[config.mk]
export PLATFORM = ihp-sg13g2
export DESIGN_NAME = fp_result_mailbox
export DESIGN_NICKNAME = d
export VERILOG_FILES = /design/src/rtl/fp_result_mailbox.sv
export SDC_FILE = /design/constraint.sdc
export NUM_CORES = 1
export LEC_CHECK = 0
export BUFFER_PORTS_ARGS = -buffer_cell sg13g2_buf_4
export CELL_PAD_IN_SITES_DETAIL_PLACEMENT = 1
export CELL_PAD_IN_SITES_GLOBAL_PLACEMENT = 2
export CORE_UTILIZATION = 35
export DETAILED_ROUTE_END_ITERATION = 8
export PLACE_DENSITY_LB_ADDON = 0.1
export REMOVE_ABC_BUFFERS = 1
export SLEW_MARGIN = 20
export SYNTH_ARGS = -nofsm -noshare
export SYNTH_HDL_FRONTEND = slang
export SYNTH_SLANG_ARGS = --single-unit
[constraint.sdc]
create_clock -name clk -period 3.95 [get_ports clk]
set_input_delay 0.1975 -clock clk [delete_from_list [all_inputs] [get_ports clk]]
set_output_delay 0.1975 -clock clk [all_outputs]
set_load 0.1 [all_outputs]
[src/rtl/fp_result_mailbox.sv]
// fp_result_mailbox
//   Memory-mapped result mailbox on the ARM core data bus. Stores to DATA are
//   buffered in a small FIFO. Each stored word is compared against the EXPECT
//   register, and the result is recorded in sticky pass/fail flags. Buffered
//   words drain through a valid/ready port.
//
// Ports
//   clk        in   system clock, rising edge
//   reset      in   synchronous, active-high
//   MemWrite   in   core store strobe
//   DataAdr    in   core data address (byte)
//   WriteData  in   core store data
//   ReadData   out  combinational load data (0 outside the window)
//   Sel        out  1 when DataAdr is an aligned address inside the window
//   out_valid  out  FIFO head available
//   out_data   out  FIFO head word (0 when empty)
//   out_ready  in   consumer accepts the head
//   pass       out  sticky: a pushed word matched EXPECT
//   fail       out  sticky: a pushed word mismatched EXPECT
//
// Register window (byte offsets from BASE_ADDR)
//   0x0 DATA   W: push word, R: 0
//   0x4 STATUS R: {count[15:8], fail[4], pass[3], overflow[2], full[1], empty[0]}
//              W: WriteData[0]=1 clears overflow/pass/fail
//   0x8 EXPECT R/W compare value
//   0xC HEAD   R: FIFO head or 0
module fp_result_mailbox #(
  parameter logic [31:0] BASE_ADDR   = 32'd160,
  parameter int          DEPTH       = 4,
  parameter logic [31:0] EXPECT_INIT = 32'h4202a40b
) (
  input  logic        clk,
  input  logic        reset,
  input  logic        MemWrite,
  input  logic [31:0] DataAdr,
  input  logic [31:0] WriteData,
  output logic [31:0] ReadData,
  output logic        Sel,
  output logic        out_valid,
  output logic [31:0] out_data,
  input  logic        out_ready,
  output logic        pass,
  output logic        fail
);

  localparam int AW = $clog2(DEPTH);
  localparam int CW = AW + 1;

  typedef enum logic [1:0] {
    OFF_DATA   = 2'd0,
    OFF_STATUS = 2'd1,
    OFF_EXPECT = 2'd2,
    OFF_HEAD   = 2'd3
  } reg_off_e;

  logic [31:0]   r_mem [DEPTH];
  logic [AW-1:0] r_wptr;
  logic [AW-1:0] r_rptr;
  logic [CW-1:0] r_count;
  logic          r_overflow;
  logic          r_pass;
  logic          r_fail;
  logic [31:0]   r_expect;

  reg_off_e      w_off;
  logic          w_sel;
  logic          w_empty;
  logic          w_full;
  logic          w_pop;
  logic          w_push_req;
  logic          w_push_ok;
  logic          w_clear;
  logic          w_expect_wr;
  logic          w_match;
  logic [31:0]   w_head;
  logic [31:0]   w_status;

  // Misaligned addresses inside the window decode as "not selected", so
  // they neither write nor read anything.
  assign w_sel = (DataAdr[31:4] == BASE_ADDR[31:4]) && (DataAdr[1:0] == 2'b00);
  assign w_off = reg_off_e'(DataAdr[3:2]);

  assign w_empty = (r_count == '0);
  assign w_full  = (r_count == CW'(DEPTH));
  assign w_pop   = !w_empty && out_ready;

  assign w_push_req  = MemWrite && w_sel && (w_off == OFF_DATA);
  // A pop in the same cycle frees the slot the push needs, even when full.
  assign w_push_ok   = w_push_req && (!w_full || w_pop);
  assign w_clear     = MemWrite && w_sel && (w_off == OFF_STATUS) && WriteData[0];
  assign w_expect_wr = MemWrite && w_sel && (w_off == OFF_EXPECT);
  assign w_match     = (WriteData == r_expect);

  assign w_head   = w_empty ? 32'd0 : r_mem[r_rptr];
  assign w_status = {16'd0, 8'(r_count), 3'd0, r_fail, r_pass, r_overflow,
                     w_full, w_empty};

  // NOTE: sequential state uses non-blocking assignments so every register
  // samples pre-edge values, independent of statement order.
  always_ff @(posedge clk) begin
    if (reset) begin
      r_wptr     <= '0;
      r_rptr     <= '0;
      r_count    <= '0;
      r_overflow <= 1'b0;
      r_pass     <= 1'b0;
      r_fail     <= 1'b0;
      r_expect   <= EXPECT_INIT;
    end else begin
      if (w_push_ok) r_wptr <= r_wptr + 1'b1;
      if (w_pop)     r_rptr <= r_rptr + 1'b1;

      if (w_push_ok && !w_pop)      r_count <= r_count + 1'b1;
      else if (!w_push_ok && w_pop) r_count <= r_count - 1'b1;

      if (w_expect_wr) r_expect <= WriteData;

      // Clear and push are mutually exclusive (one bus address per cycle).
      if (w_clear) begin
        r_overflow <= 1'b0;
        r_pass     <= 1'b0;
        r_fail     <= 1'b0;
      end else if (w_push_req) begin
        if (!w_push_ok) r_overflow <= 1'b1;
        if (w_match)    r_pass     <= 1'b1;
        else            r_fail     <= 1'b1;
      end
    end
  end

  // NOTE: FIFO storage is deliberately not reset; pointers and count define
  // which entries are valid, so stale contents are never observable.
  always_ff @(posedge clk) begin
    if (!reset && w_push_ok) r_mem[r_wptr] <= WriteData;
  end

  // NOTE: default assigned first so no path through the case infers a latch.
  always_comb begin
    ReadData = 32'd0;
    if (w_sel) begin
      case (w_off)
        OFF_DATA:   ReadData = 32'd0;
        OFF_STATUS: ReadData = w_status;
        OFF_EXPECT: ReadData = r_expect;
        OFF_HEAD:   ReadData = w_head;
        default:    ReadData = 32'd0;
      endcase
    end
  end

  assign Sel       = w_sel;
  assign out_valid = !w_empty;
  assign out_data  = w_head;
  assign pass      = r_pass;
  assign fail      = r_fail;

endmodule

==> results of run 1 <==
==> critical path, cell delays in order (launching register included) <==
cell,delay (ns)
dfrbpq_1,0.29
buf_1,0.43
mux4_1,0.30
nor2b_1,0.20
mux2_1,0.15
a22oi_1,0.09
nor2_1,0.10
buf_4,0.19
==> layout by cell type (no fill, tap or decap), types with 2 or more instances in the layout <==
master,n
a21o_1,2
a21oi_1,49
a22oi_1,10
buf_1,58
buf_16,16
buf_4,135
buf_8,33
dfrbpq_1,172
dlygate4sd3_1,2
inv_1,17
mux2_1,143
mux4_1,32
nand2_1,54
nand3_1,4
nand4_1,3
nor2_1,49
nor2b_1,59
nor3_1,3
nor4_1,10
nor4_2,6
o21ai_1,8
or2_1,11
tiehi,172
xnor2_1,3
xor2_1,35
==> per-layer routing <==
metal / global-route usage / up-vias
Metal1: - / 3269
Metal2: 0.176 / 2714
Metal3: 0.132 / 28
Metal4: 0 / 0
Metal5: 0 / -
==> state kept, by name (all words and copies together), names as in the netlist, named ones only <==
name / flops
r_mem: 128
r_expect: 32
r_count: 3
fail: 1
r_wptr: 2
r_overflow: 1
pass: 1
r_rptr: 2
==> cell families (layout without fill, tap and decap cells) <==
logic type                Yosys count  after routing
AOI/OAI and AO/OA                  70             70
buffers and inverters              93            262
other                               1            172
and+or+nand+nor                   205            205
xor gates and xnor gates           38             38
muxes                             175            175
DFF                               172            172
==> area by class of cell <==
class,instances,area share
multi-input cells,488,0.333
clock buffers,49,0.0733
clock inverters,12,0.00318
repair buffers,196,0.118
flip-flops and latches,172,0.411
tie cells,172,0.0608
inverters,5,0.00133
==> power breakdown <==
part           internal (mW)  switching, mW  total (mW)
combinational          0.375          0.253       0.629
sequential              2.38         0.0229        2.40
clock                   1.21          0.587        1.80
total                   3.96          0.863        4.83
==> synth_stat cells, drive strengths merged <==
cell / number
buf: 88
nand2: 54
o21ai: 8
mux2: 143
mux4: 32
nor2b: 59
or3: 1
dfrbpq: 172
and4: 1
xor2: 35
a221oi: 1
and3: 1
a22oi: 10
or2: 11
inv: 5
nand3: 4
tiehi: 1
nand2b: 1
nand4: 3
nor3: 4
or4: 1
a21o: 2
nor2: 49
nor4: 16
xnor2: 3
a21oi: 49
==> through the flow <==
step	hold slack [ns]	total power, mW	instance area [µm²]
6_report	0.0209	4.83	20500
5_1_grt	0.000923	4.98	20500
4_1_cts	0.00297	4.86	20500
3_5_place_dp	0.310	3.06	18900
3_3_place_gp	0.308	3.06	18900
2_1_floorplan	0.250	2.90	16500
==> worst min-delay path by stage <==
stage | from | to | cells after the start
finish | WriteData[21] | r_expect[21] | 3
CTS | WriteData[5] | r_expect[5] | 3
floorplan | reset | r_count[1] | 1
global placement | r_mem[0][9] | r_mem[0][9] | 1
detailed placement | r_mem[0][15] | r_mem[0][15] | 1
global route | WriteData[5] | r_expect[5] | 3
==> what timing repair did <==
item | CTS | global route
hold buffers | 2 | 0
hold endpoints to repair | 4 | 0
gates resized for setup | 0 | 0
endpoints found under the setup margin | 0 | 0
==> summary.md, run 1 <==
| Metric | Value |
|---|---|
| RR Endpoint | `r_mem[2][24]` |
| Clock Path Buffers | `3` |
| Metal3 Wirelength | `16900 µm` |
| Multi-input gate area | `6830 µm²` |
| Inst Count DP | `1031` |
| Rows | `56` |
| Mux cell area share after synthesis | `0.237` |
| Share of cells above drive strength 1 | `0.176` |
| DP Worst Slack | `between 1.5 and 2 ns` |
| Grt total ovfl | `0` |
| Drt pass-1 iters | `4` |
| Worst-path clk slew | `0.03 ns` |
| Leakage | `around 1600 nW` |
| Largest net degree at the start of global routing | `17` |
| Number of well taps | `0` |
| Worst IR Drop VDD | `4.12 mV` |
| Clock tree sinks | `172` |
| Crit Path Max Fanout | `8` |
| HP Class | `in2reg` |
| Reg2reg path depth | `8` |
| CTS tree | `done` |
| Final hold viol count | `0` |
| CTS Buf Count | `49` |
| Initial antenna violation count | `0` |
| Area of the die | `62300 µm²` |
| Metal2 wire length | `18100 µm` |
| Synth area leaders | `dfrbpq_1 (52%), mux2_1 (16%), mux4_1 (7.6%)` |
| Metal4 Routed Length | `around 170 µm` |
| Relative slew slack | `0.770` |
| Simple-Gate Fraction of Synth Area | `0.112` |
| Share of the synthesized area in the top cell type | `0.523` |
| Slew Viols, Final | `0` |
| # DRC | `0` |
| Number of buffers added on ports | `135` |
| Yosys warnings | `1` |
| Vias in the first global route | `6945` |
| Final design utilization | `0.453` |
| Setup WS post-layout | `1.61 ns` |
| Starting Density | `0.356` |
| Nets | `1152` |
| Max-fanout violation count | `1` |
| Setup bufs post-CTS | `0` |
| Dpl hpwl | `27500 µm` |
| Crit start category | `register` |
| Number of DRC markers in iteration 0 | `186` |
| PwrDens | `235 nW/µm²` |
| Status | `finished, violations left` |
| RR Startpoint | `r_count[0]` |
| Global-route usage over all layers | `0.0760` |
| Synthesized area per cell | `21.4 µm²` |
| Final ANT Viol Nets | `0` |
| Final Setup Violations | `0` |
| H-tree depth | `5` |
| Via count | `about 6000` |
| Worst setup EP type | `output pin` |
| Sequential area share after synthesis | `0.523` |
| WP data required | `3.75 ns` |
| Peak Freq | `0.428 GHz` |
| Non-filler cells, final | `1094` |
| Register area | `8430 µm²` |
| R2R setup slack | `1.97 ns` |
| Area grow syn2layout | `27.4%` |
| Register bit total from synthesis | `about 170` |
| Post-Route WL | `around 35000 µm` |
| CP arrival | `2.14 ns` |
| Tightest Pin Transition | `0.575 ns` |
| CTS root buffer | `buf_8` |
| I/O pin count | `136` |
| Die Ht | `around 250 µm` |
| First-pass GRT wire length | `53000 µm` |
| Skew final | `between 0.009 and 0.01 ns` |
| Fill cells | `2900` |
| Compound-gate portion of the synthesized area | `0.0413` |
| Via/cell ratio | `5.49` |
| Critical path type | `reg2out` |
| Final min period | `2.34 ns` |
| Final Wtd Congestion | `approximately 0.5` |
| Wire length per cell | `32.2 µm` |
| Inserted Diodes | `0` |
| Largest family of logic cells by synthesized area | `multiplexers` |
| Latest clock arrival within the worst-skew pair | `0.37 ns` |
| Crit path to | `ReadData[2]` |
| Synthesized area | `16100 µm²` |
| Max-cap viol count | `0` |
| Synth area leader | `dfrbpq_1` |
| Top layer in use | `Metal4` |
| Unrepaired setup endpoints after global routing | `false` |
| Mapped Cells | `754` |
| Failing checks | `fanout limit` |
| Core box area | `45300 µm²` |
| XOR/XNOR Fraction of Synth Area | `0.0342` |
| Final Cycle Share | `0.592` |
| Synth unique cells | `31` |
| Die Width | `250 µm` |
| Setup TNS | `0 ns` |
No activity file was read; power rests on OpenSTA's default activity.
==> run 2, diff against run 1 <==
==> constraint.sdc (replaced) <==
create_clock -name clk -period 1.9 [get_ports clk]
set_input_delay 0.095 -clock clk [delete_from_list [all_inputs] [get_ports clk]]
set_output_delay 0.095 -clock clk [all_outputs]
set_load 0.1 [all_outputs]
==> run 2 against run 1 <==
- the run still ends with fanout limit unresolved
- hold slack gained 0.067 ns
- die area unchanged
- critical path type unchanged
- largest power group unchanged
- utilization grew 1.9 points
- critical path depth increased by 1
- register-to-register slack got worse by 1.8 ns
==> summary.md, run 2 (synthesized netlist as in run 1, its figures left out) <==
| Metric | Value |
|---|---|
| Unrepaired setup endpoints after global routing | `true` |
| RR Startpoint | `r_count[0]` |
| Crit Path Max Fanout | `7 (-1)` |
| Most frequent cells in the layout | `tiehi (172), dfrbpq_1 (170), buf_4 (146), mux2_1 (143), nor2b_1 (58)` |
| Max-cap viol count | `0 (unchanged)` |
| Rows | `56 (unchanged)` |
| Final design utilization | `0.472 (+0.0192)` |
| Skew final | `0.00451 ns (-0.00515 ns)` |
| Core box area | `45300 µm² (unchanged)` |
| First-pass GRT wire length | `53000 µm (about the same)` |
| Fill cells | `2887 (-0.45%)` |
| Area of the die | `62300 µm² (unchanged)` |
| P_sw | `1.83 mW (+110%)` |
| Inserted Diodes | `0 (unchanged)` |
| Post-Route WL | `35100 µm (-0.37%)` |
| Final min period | `1.77 ns` |
| Drt pass-1 iters | `4 (unchanged)` |
| Non-filler cells, final | `1144 (+4.6%)` |
| Max FFs per register | `128 (unchanged)` |
| Starting Density | `0.356 (unchanged)` |
| Global-route usage over all layers | `0.0755 (-0.000542)` |
| Clock Path Buffers | `3 (unchanged)` |
| Crit start category | `register` |
| Slew Viols, Final | `0 (unchanged)` |
| Nets | `1202 (+4.3%)` |
| Grt total ovfl | `0 (unchanged)` |
| CTS root buffer | `buf_8` |
| Metal2 wire length | `18100 µm (about the same)` |
| Number of buffers added on ports | `135 (unchanged)` |
| PwrDens | `474 nW/µm² (+100%)` |
| Worst setup EP type | `output pin` |
| Largest net degree at the start of global routing | `17 (unchanged)` |
| Latest clock arrival within the worst-skew pair | `0.37 ns (about the same)` |
| CTS tree | `done` |
| Power Internal | `8.31 mW (+110%)` |
| Final Cycle Share | `0.929` |
| Die Width | `250 µm (unchanged)` |
| Via count | `6186 (+2.9%)` |
| WP data required | `1.80 ns (-1.95 ns)` |
| CTS Buf Count | `49 (unchanged)` |
| CP arrival | `1.67 ns (-0.47 ns)` |
| Status | `finished, violations left` |
| Dpl hpwl | `27400 µm (about the same)` |
| Combinational Power Share | `0.138 (+0.008)` |
| Inst Count DP | `1046 (+1.5%)` |
| Max-fanout violation count | `1 (unchanged)` |
| Die Ht | `250 µm (unchanged)` |
| Sequential share of power | `0.493 (-0.004)` |
| Switch share | `0.180 (+0.00147)` |
| Worst-path clk slew | `0.03 ns (about the same)` |
| Final Setup Violations | `0 (unchanged)` |
| Wire length per cell | `30.7 µm (-4.7%)` |
| # DRC | `0 (unchanged)` |
| Final Wtd Congestion | `0.492 (-0.28%)` |
| Metal4 Routed Length | `167 µm (-4.0%)` |
| Number of DRC markers in iteration 0 | `172 (-7.5%)` |
| Metal3 Wirelength | `16800 µm (-0.64%)` |
| Commonest non-fill, non-tap cell in the layout | `tiehi` |
| Tightest Pin Transition | `0.315 ns (-0.260 ns)` |
| Area grow syn2layout | `32.8%` |
| Reg with most FFs | `r_mem` |
| Largest regs | `r_mem x128, r_expect x32, r_count x3` |
| Leakage | `1560 nW (-2.8%)` |
| HP Class | `in2reg` |
| Clock group share of total power | `0.369 (-0.004)` |
| Relative slew slack | `0.874 (+0.104)` |
| I/O pin count | `136 (unchanged)` |
| Clock tree sinks | `172 (unchanged)` |
| Share of cells above drive strength 1 | `0.205 (+0.0290)` |
| Peak Freq | `0.566 GHz` |
| Final ANT Viol Nets | `0 (unchanged)` |
| Worst Hold Launch | `out_ready` |
| Number of well taps | `0 (unchanged)` |
| Vias in the first global route | `7171 (+3.3%)` |
| Failing checks | `fanout limit` |
| Final hold viol count | `0 (unchanged)` |
| Initial antenna violation count | `0 (unchanged)` |
| Critical path type | `reg2out` |
| Via/cell ratio | `5.41 (-1.6%)` |
| Worst IR Drop VDD | `9.12 mV (+120%)` |
| H-tree depth | `5 (unchanged)` |
run 2: cell types whose count changed in the layout (fill, tap and decap cells not counted), sizes merged:
cell / delta
buf: +18
dlygate4sd3: +32
run 2: worst max-delay path, cell delays in order (launching register included):
cell	delay [ns]
dfrbpq_2	0.24
buf_2	0.11
mux4_1	0.20
nor2b_1	0.21
nand2_1	0.09
o21ai_1	0.05
a22oi_1	0.08
nor2_1	0.12
buf_4	0.20
run 2: cell type report:
class / instances / area (µm²) / share of cell area
multi-input combinational: 488 / 6840 / 0.320
clock buffer: 49 / 1500 / 0.0703
timing repair buffer: 246 / 3280 / 0.153
sequential: 172 / 8430 / 0.394
clock inverter: 12 / 65.3 / 0.00305
inverter: 5 / 27.2 / 0.00127
tie: 172 / 1250 / 0.0584
run 2: metrics by stage:
step                TNS [ns]  area (µm²)  power (mW)  worst slack, ns  hold WS [ns]
floorplan            -147.13       16500        6.04            -1.22         0.148
CTS                 -0.00315       21300        10.2         -0.00315        0.0619
global placement           0       19200        6.38         0.000613         0.273
detailed placement  -0.00123       19200        6.38         -0.00123         0.275
global route         -0.0105       21400        10.5          -0.0105        0.0663
finish                     0       21400        10.1            0.135        0.0883
run 2: metal layers:
metal   global-route usage  part of all wire
Metal5                   0                 0
Metal4                   0            0.0048
Metal3               0.131              0.48
Metal2               0.174              0.52
run 2: power by group through the flow:
stage                     registers [mW]  logic (mW)  clock network, mW
after floorplan                     5.13       0.905                  0
after global placement              5.04        1.33                  0
after detailed placement            5.04        1.34                  0
after CTS                           5.00        1.39               3.80
after global routing                5.00        1.50               3.96
final                               5.00        1.40               3.74
run 2: path summary, 6_finish.rpt:
check	end	slack, ns	cells after the start
setup / recovery	ReadData[4]	0.13	8
hold / removal	r_overflow	0.09	5
setup reg to reg	r_mem[0][22]	0.21	8
hold reg to reg	r_mem[1][20]	0.32	1
run 2: repair_timing:
item                                    in CTS  in global routing
hold buffers                                34                  0
endpoints found under the setup margin      20                 20
resized for setup                            5                  8
hold endpoints to repair                   155                  0
setup buffers                                0                  3
==> run 3, diff against run 2 <==
==> constraint.sdc (replaced) <==
create_clock -name clk -period 2.2 [get_ports clk]
set_input_delay 0.11 -clock clk [delete_from_list [all_inputs] [get_ports clk]]
set_output_delay 0.11 -clock clk [all_outputs]
set_load 0.1 [all_outputs]
==> run 3 against run 2 <==
- the flow still finishes with violations (fanout limit)
- critical path type unchanged
- utilization down 0.32 points
- clock-buffer cell count stayed put
- power is 14% lower
==> summary.md, run 3 (synthesized netlist as in run 1, its figures left out) <==
| Metric | Value |
|---|---|
| Crit Path Max Fanout | `8 (+1)` |
| H-tree depth | `5 (unchanged)` |
| Initial antenna violation count | `0 (unchanged)` |
| Reg2reg path depth | `8 (unchanged)` |
| Final Wtd Congestion | `0.492 (+0.10%)` |
| Number of well taps | `0 (unchanged)` |
| Die Ht | `250 µm (unchanged)` |
| Worst hold slack | `0.0802 ns (-0.00816 ns)` |
| Dpl hpwl | `27800 µm (+1.3%)` |
| Worst-path clk slew | `0.03 ns (about the same)` |
| Tightest Pin Transition | `0.332 ns (+0.0164 ns)` |
| CP arrival | `1.88 ns (+0.21 ns)` |
| First-pass GRT wire length | `53800 µm (+1.6%)` |
| Core box area | `45300 µm² (unchanged)` |
| Failing checks | `fanout limit` |
| Final Cycle Share | `0.907` |
| Rows | `56 (unchanged)` |
| Starting Density | `0.356 (unchanged)` |
| RR Endpoint | `r_mem[3][23]` |
| Inserted Diodes | `0 (unchanged)` |
| HP Class | `in2reg` |
| WP data required | `2.09 ns (+0.29 ns)` |
| Relative slew slack | `0.868 (-0.00656)` |
| Post-Route WL | `36000 µm (+2.6%)` |
| I/O pin count | `136 (unchanged)` |
| Area of the die | `62300 µm² (unchanged)` |
| Critical path type | `reg2out` |
| Reg with most FFs | `r_mem` |
| CTS Buf Count | `49 (unchanged)` |
| Latest clock arrival within the worst-skew pair | `0.37 ns (about the same)` |
| Die Width | `250 µm (unchanged)` |
| Worst IR Drop VDD | `9.92 mV (+8.8%)` |
| Crit start category | `register` |
| Setup WS post-layout | `0.205 ns (+0.0709 ns)` |
| Final min period | `~2.0 ns` |
| Nets | `1195 (-0.58%)` |
| Global-route usage over all layers | `0.0771 (+0.00155)` |
| PwrDens | `412 nW/µm² (-13%)` |
| Clock Path Buffers | `3 (unchanged)` |
| Largest net degree at the start of global routing | `17 (unchanged)` |
| Max-cap viol count | `0 (unchanged)` |
| RR Startpoint | `r_count[0]` |
| Grt total ovfl | `0 (unchanged)` |
| Leakage | `1570 nW (+0.69%)` |
| Hold Path Depth | `5 (unchanged)` |
| Setup bufs post-CTS | `0 (unchanged)` |
| Worst Hold Launch | `out_ready` |
| Largest regs | `r_mem x128, r_expect x32, r_count x3` |
| Unrepaired setup endpoints after global routing | `false` |
| Hold endpoint | `r_overflow` |
| Via/cell ratio | `5.41 (about the same)` |
| Share of cells above drive strength 1 | `0.191 (-0.0137)` |
| Clock tree sinks | `172 (unchanged)` |
| DP Worst Slack | `0.269 ns (+0.270 ns)` |
| Worst setup EP type | `output pin` |
| # DRC | `0 (unchanged)` |
| R2R setup slack | `0.51 ns (+0.30 ns)` |
| Max FFs per register | `128 (unchanged)` |
| Number of buffers added on ports | `135 (unchanged)` |
| Drt pass-1 iters | `4 (unchanged)` |
| Slew Viols, Final | `0 (unchanged)` |
| Final ANT Viol Nets | `0 (unchanged)` |
| Max-fanout violation count | `1 (unchanged)` |
| Skew final | `0.00618 ns (+0.00166 ns)` |
| Most frequent cells in the layout | `dfrbpq_1 (172), tiehi (172), mux2_1 (143), buf_4 (140), nor2b_1 (59)` |
| Area grow syn2layout | `31.9%` |
| Via count | `6153 (-0.53%)` |
| Number of DRC markers in iteration 0 | `169 (-1.7%)` |
| Final hold viol count | `0 (unchanged)` |
| Final Setup Violations | `0 (unchanged)` |
| CTS root buffer | `buf_8` |
| Peak Freq | `0.501 GHz` |
| CTS tree | `done` |
| Wire length per cell | `31.7 µm (+3.2%)` |
| Vias in the first global route | `7091 (-1.1%)` |
| Status | `finished, violations left` |
[run 3: worst max path at each step]
| stage | startpoint | endpoint | slack (ns) | depth (start not counted) |
|---|---|---|---|---|
| after detailed placement | DataAdr[14] | r_expect[20] | 0.27 | 10 |
| after global placement | DataAdr[14] | ReadData[14] | 0.29 | 10 |
| final | register | ReadData[0] | 0.21 | 9 |
| after CTS | r_count[0] | ReadData[19] | 0.08 | 7 |
| after global routing | register | ReadData[3] | 0.001 | 8 |
| after floorplan | register | ReadData[0] | -0.93 | 6 |
[run 3: worst max-delay path, stage by stage (launching register included)]
cell and delay, ns:
dfrbpq_1 0.32, buf_8 0.17, buf_4 0.18, mux4_1 0.21, nor2b_1 0.15, nand2_1 0.08
o21ai_1 0.05, a22oi_1 0.07, nor2_1 0.09, buf_4 0.19
[run 3: cell type report]
| class | instances | area (µm²) |
|---|---|---|
| Clock buffer | 49 | 1500 |
| Sequential cell | 172 | 8430 |
| Tie cell | 172 | 1250 |
| Inverter | 5 | 27.2 |
| Timing Repair Buffer | 239 | 3140 |
| Fill cell | 2905 | 24100 |
| Multi-Input combinational cell | 488 | 6840 |
| Clock inverter | 12 | 65.3 |
[run 3: per-stage QoR]
step                setup TNS, ns  cells   util  instance area, µm²  total power [mW]
finish                          0   1137  0.469               21200              8.76
global route                    0   1137  0.469               21200              9.03
CTS                             0   1137  0.469               21200              8.83
detailed placement              0   1042  0.422               19100              5.54
global placement                0   1042  0.422               19100              5.54
floorplan                  -82.32    837      -               16500              5.21
[run 3: repair_timing]
action	4_1_cts	5_1_grt
endpoints found under the setup margin	0	10
hold endpoints to repair	153	0
resized for setup	0	1
hold buffers	34	0
[run 3: per-layer routing]
layer | vias to the layer above | track usage | wire length [µm]
Metal5 | - | 0 | 0
Metal2 | 2774 | 0.183 | 18800
Metal1 | 3359 | - | -
Metal3 | 20 | 0.130 | 17000
Metal4 | 0 | 0 | 202
[run 3: where the power goes]
group	total (mW)	internal [mW]	switching, mW
clock	3.24	2.17	1.06
combinational	1.21	0.732	0.477
sequential	4.32	4.27	0.0505
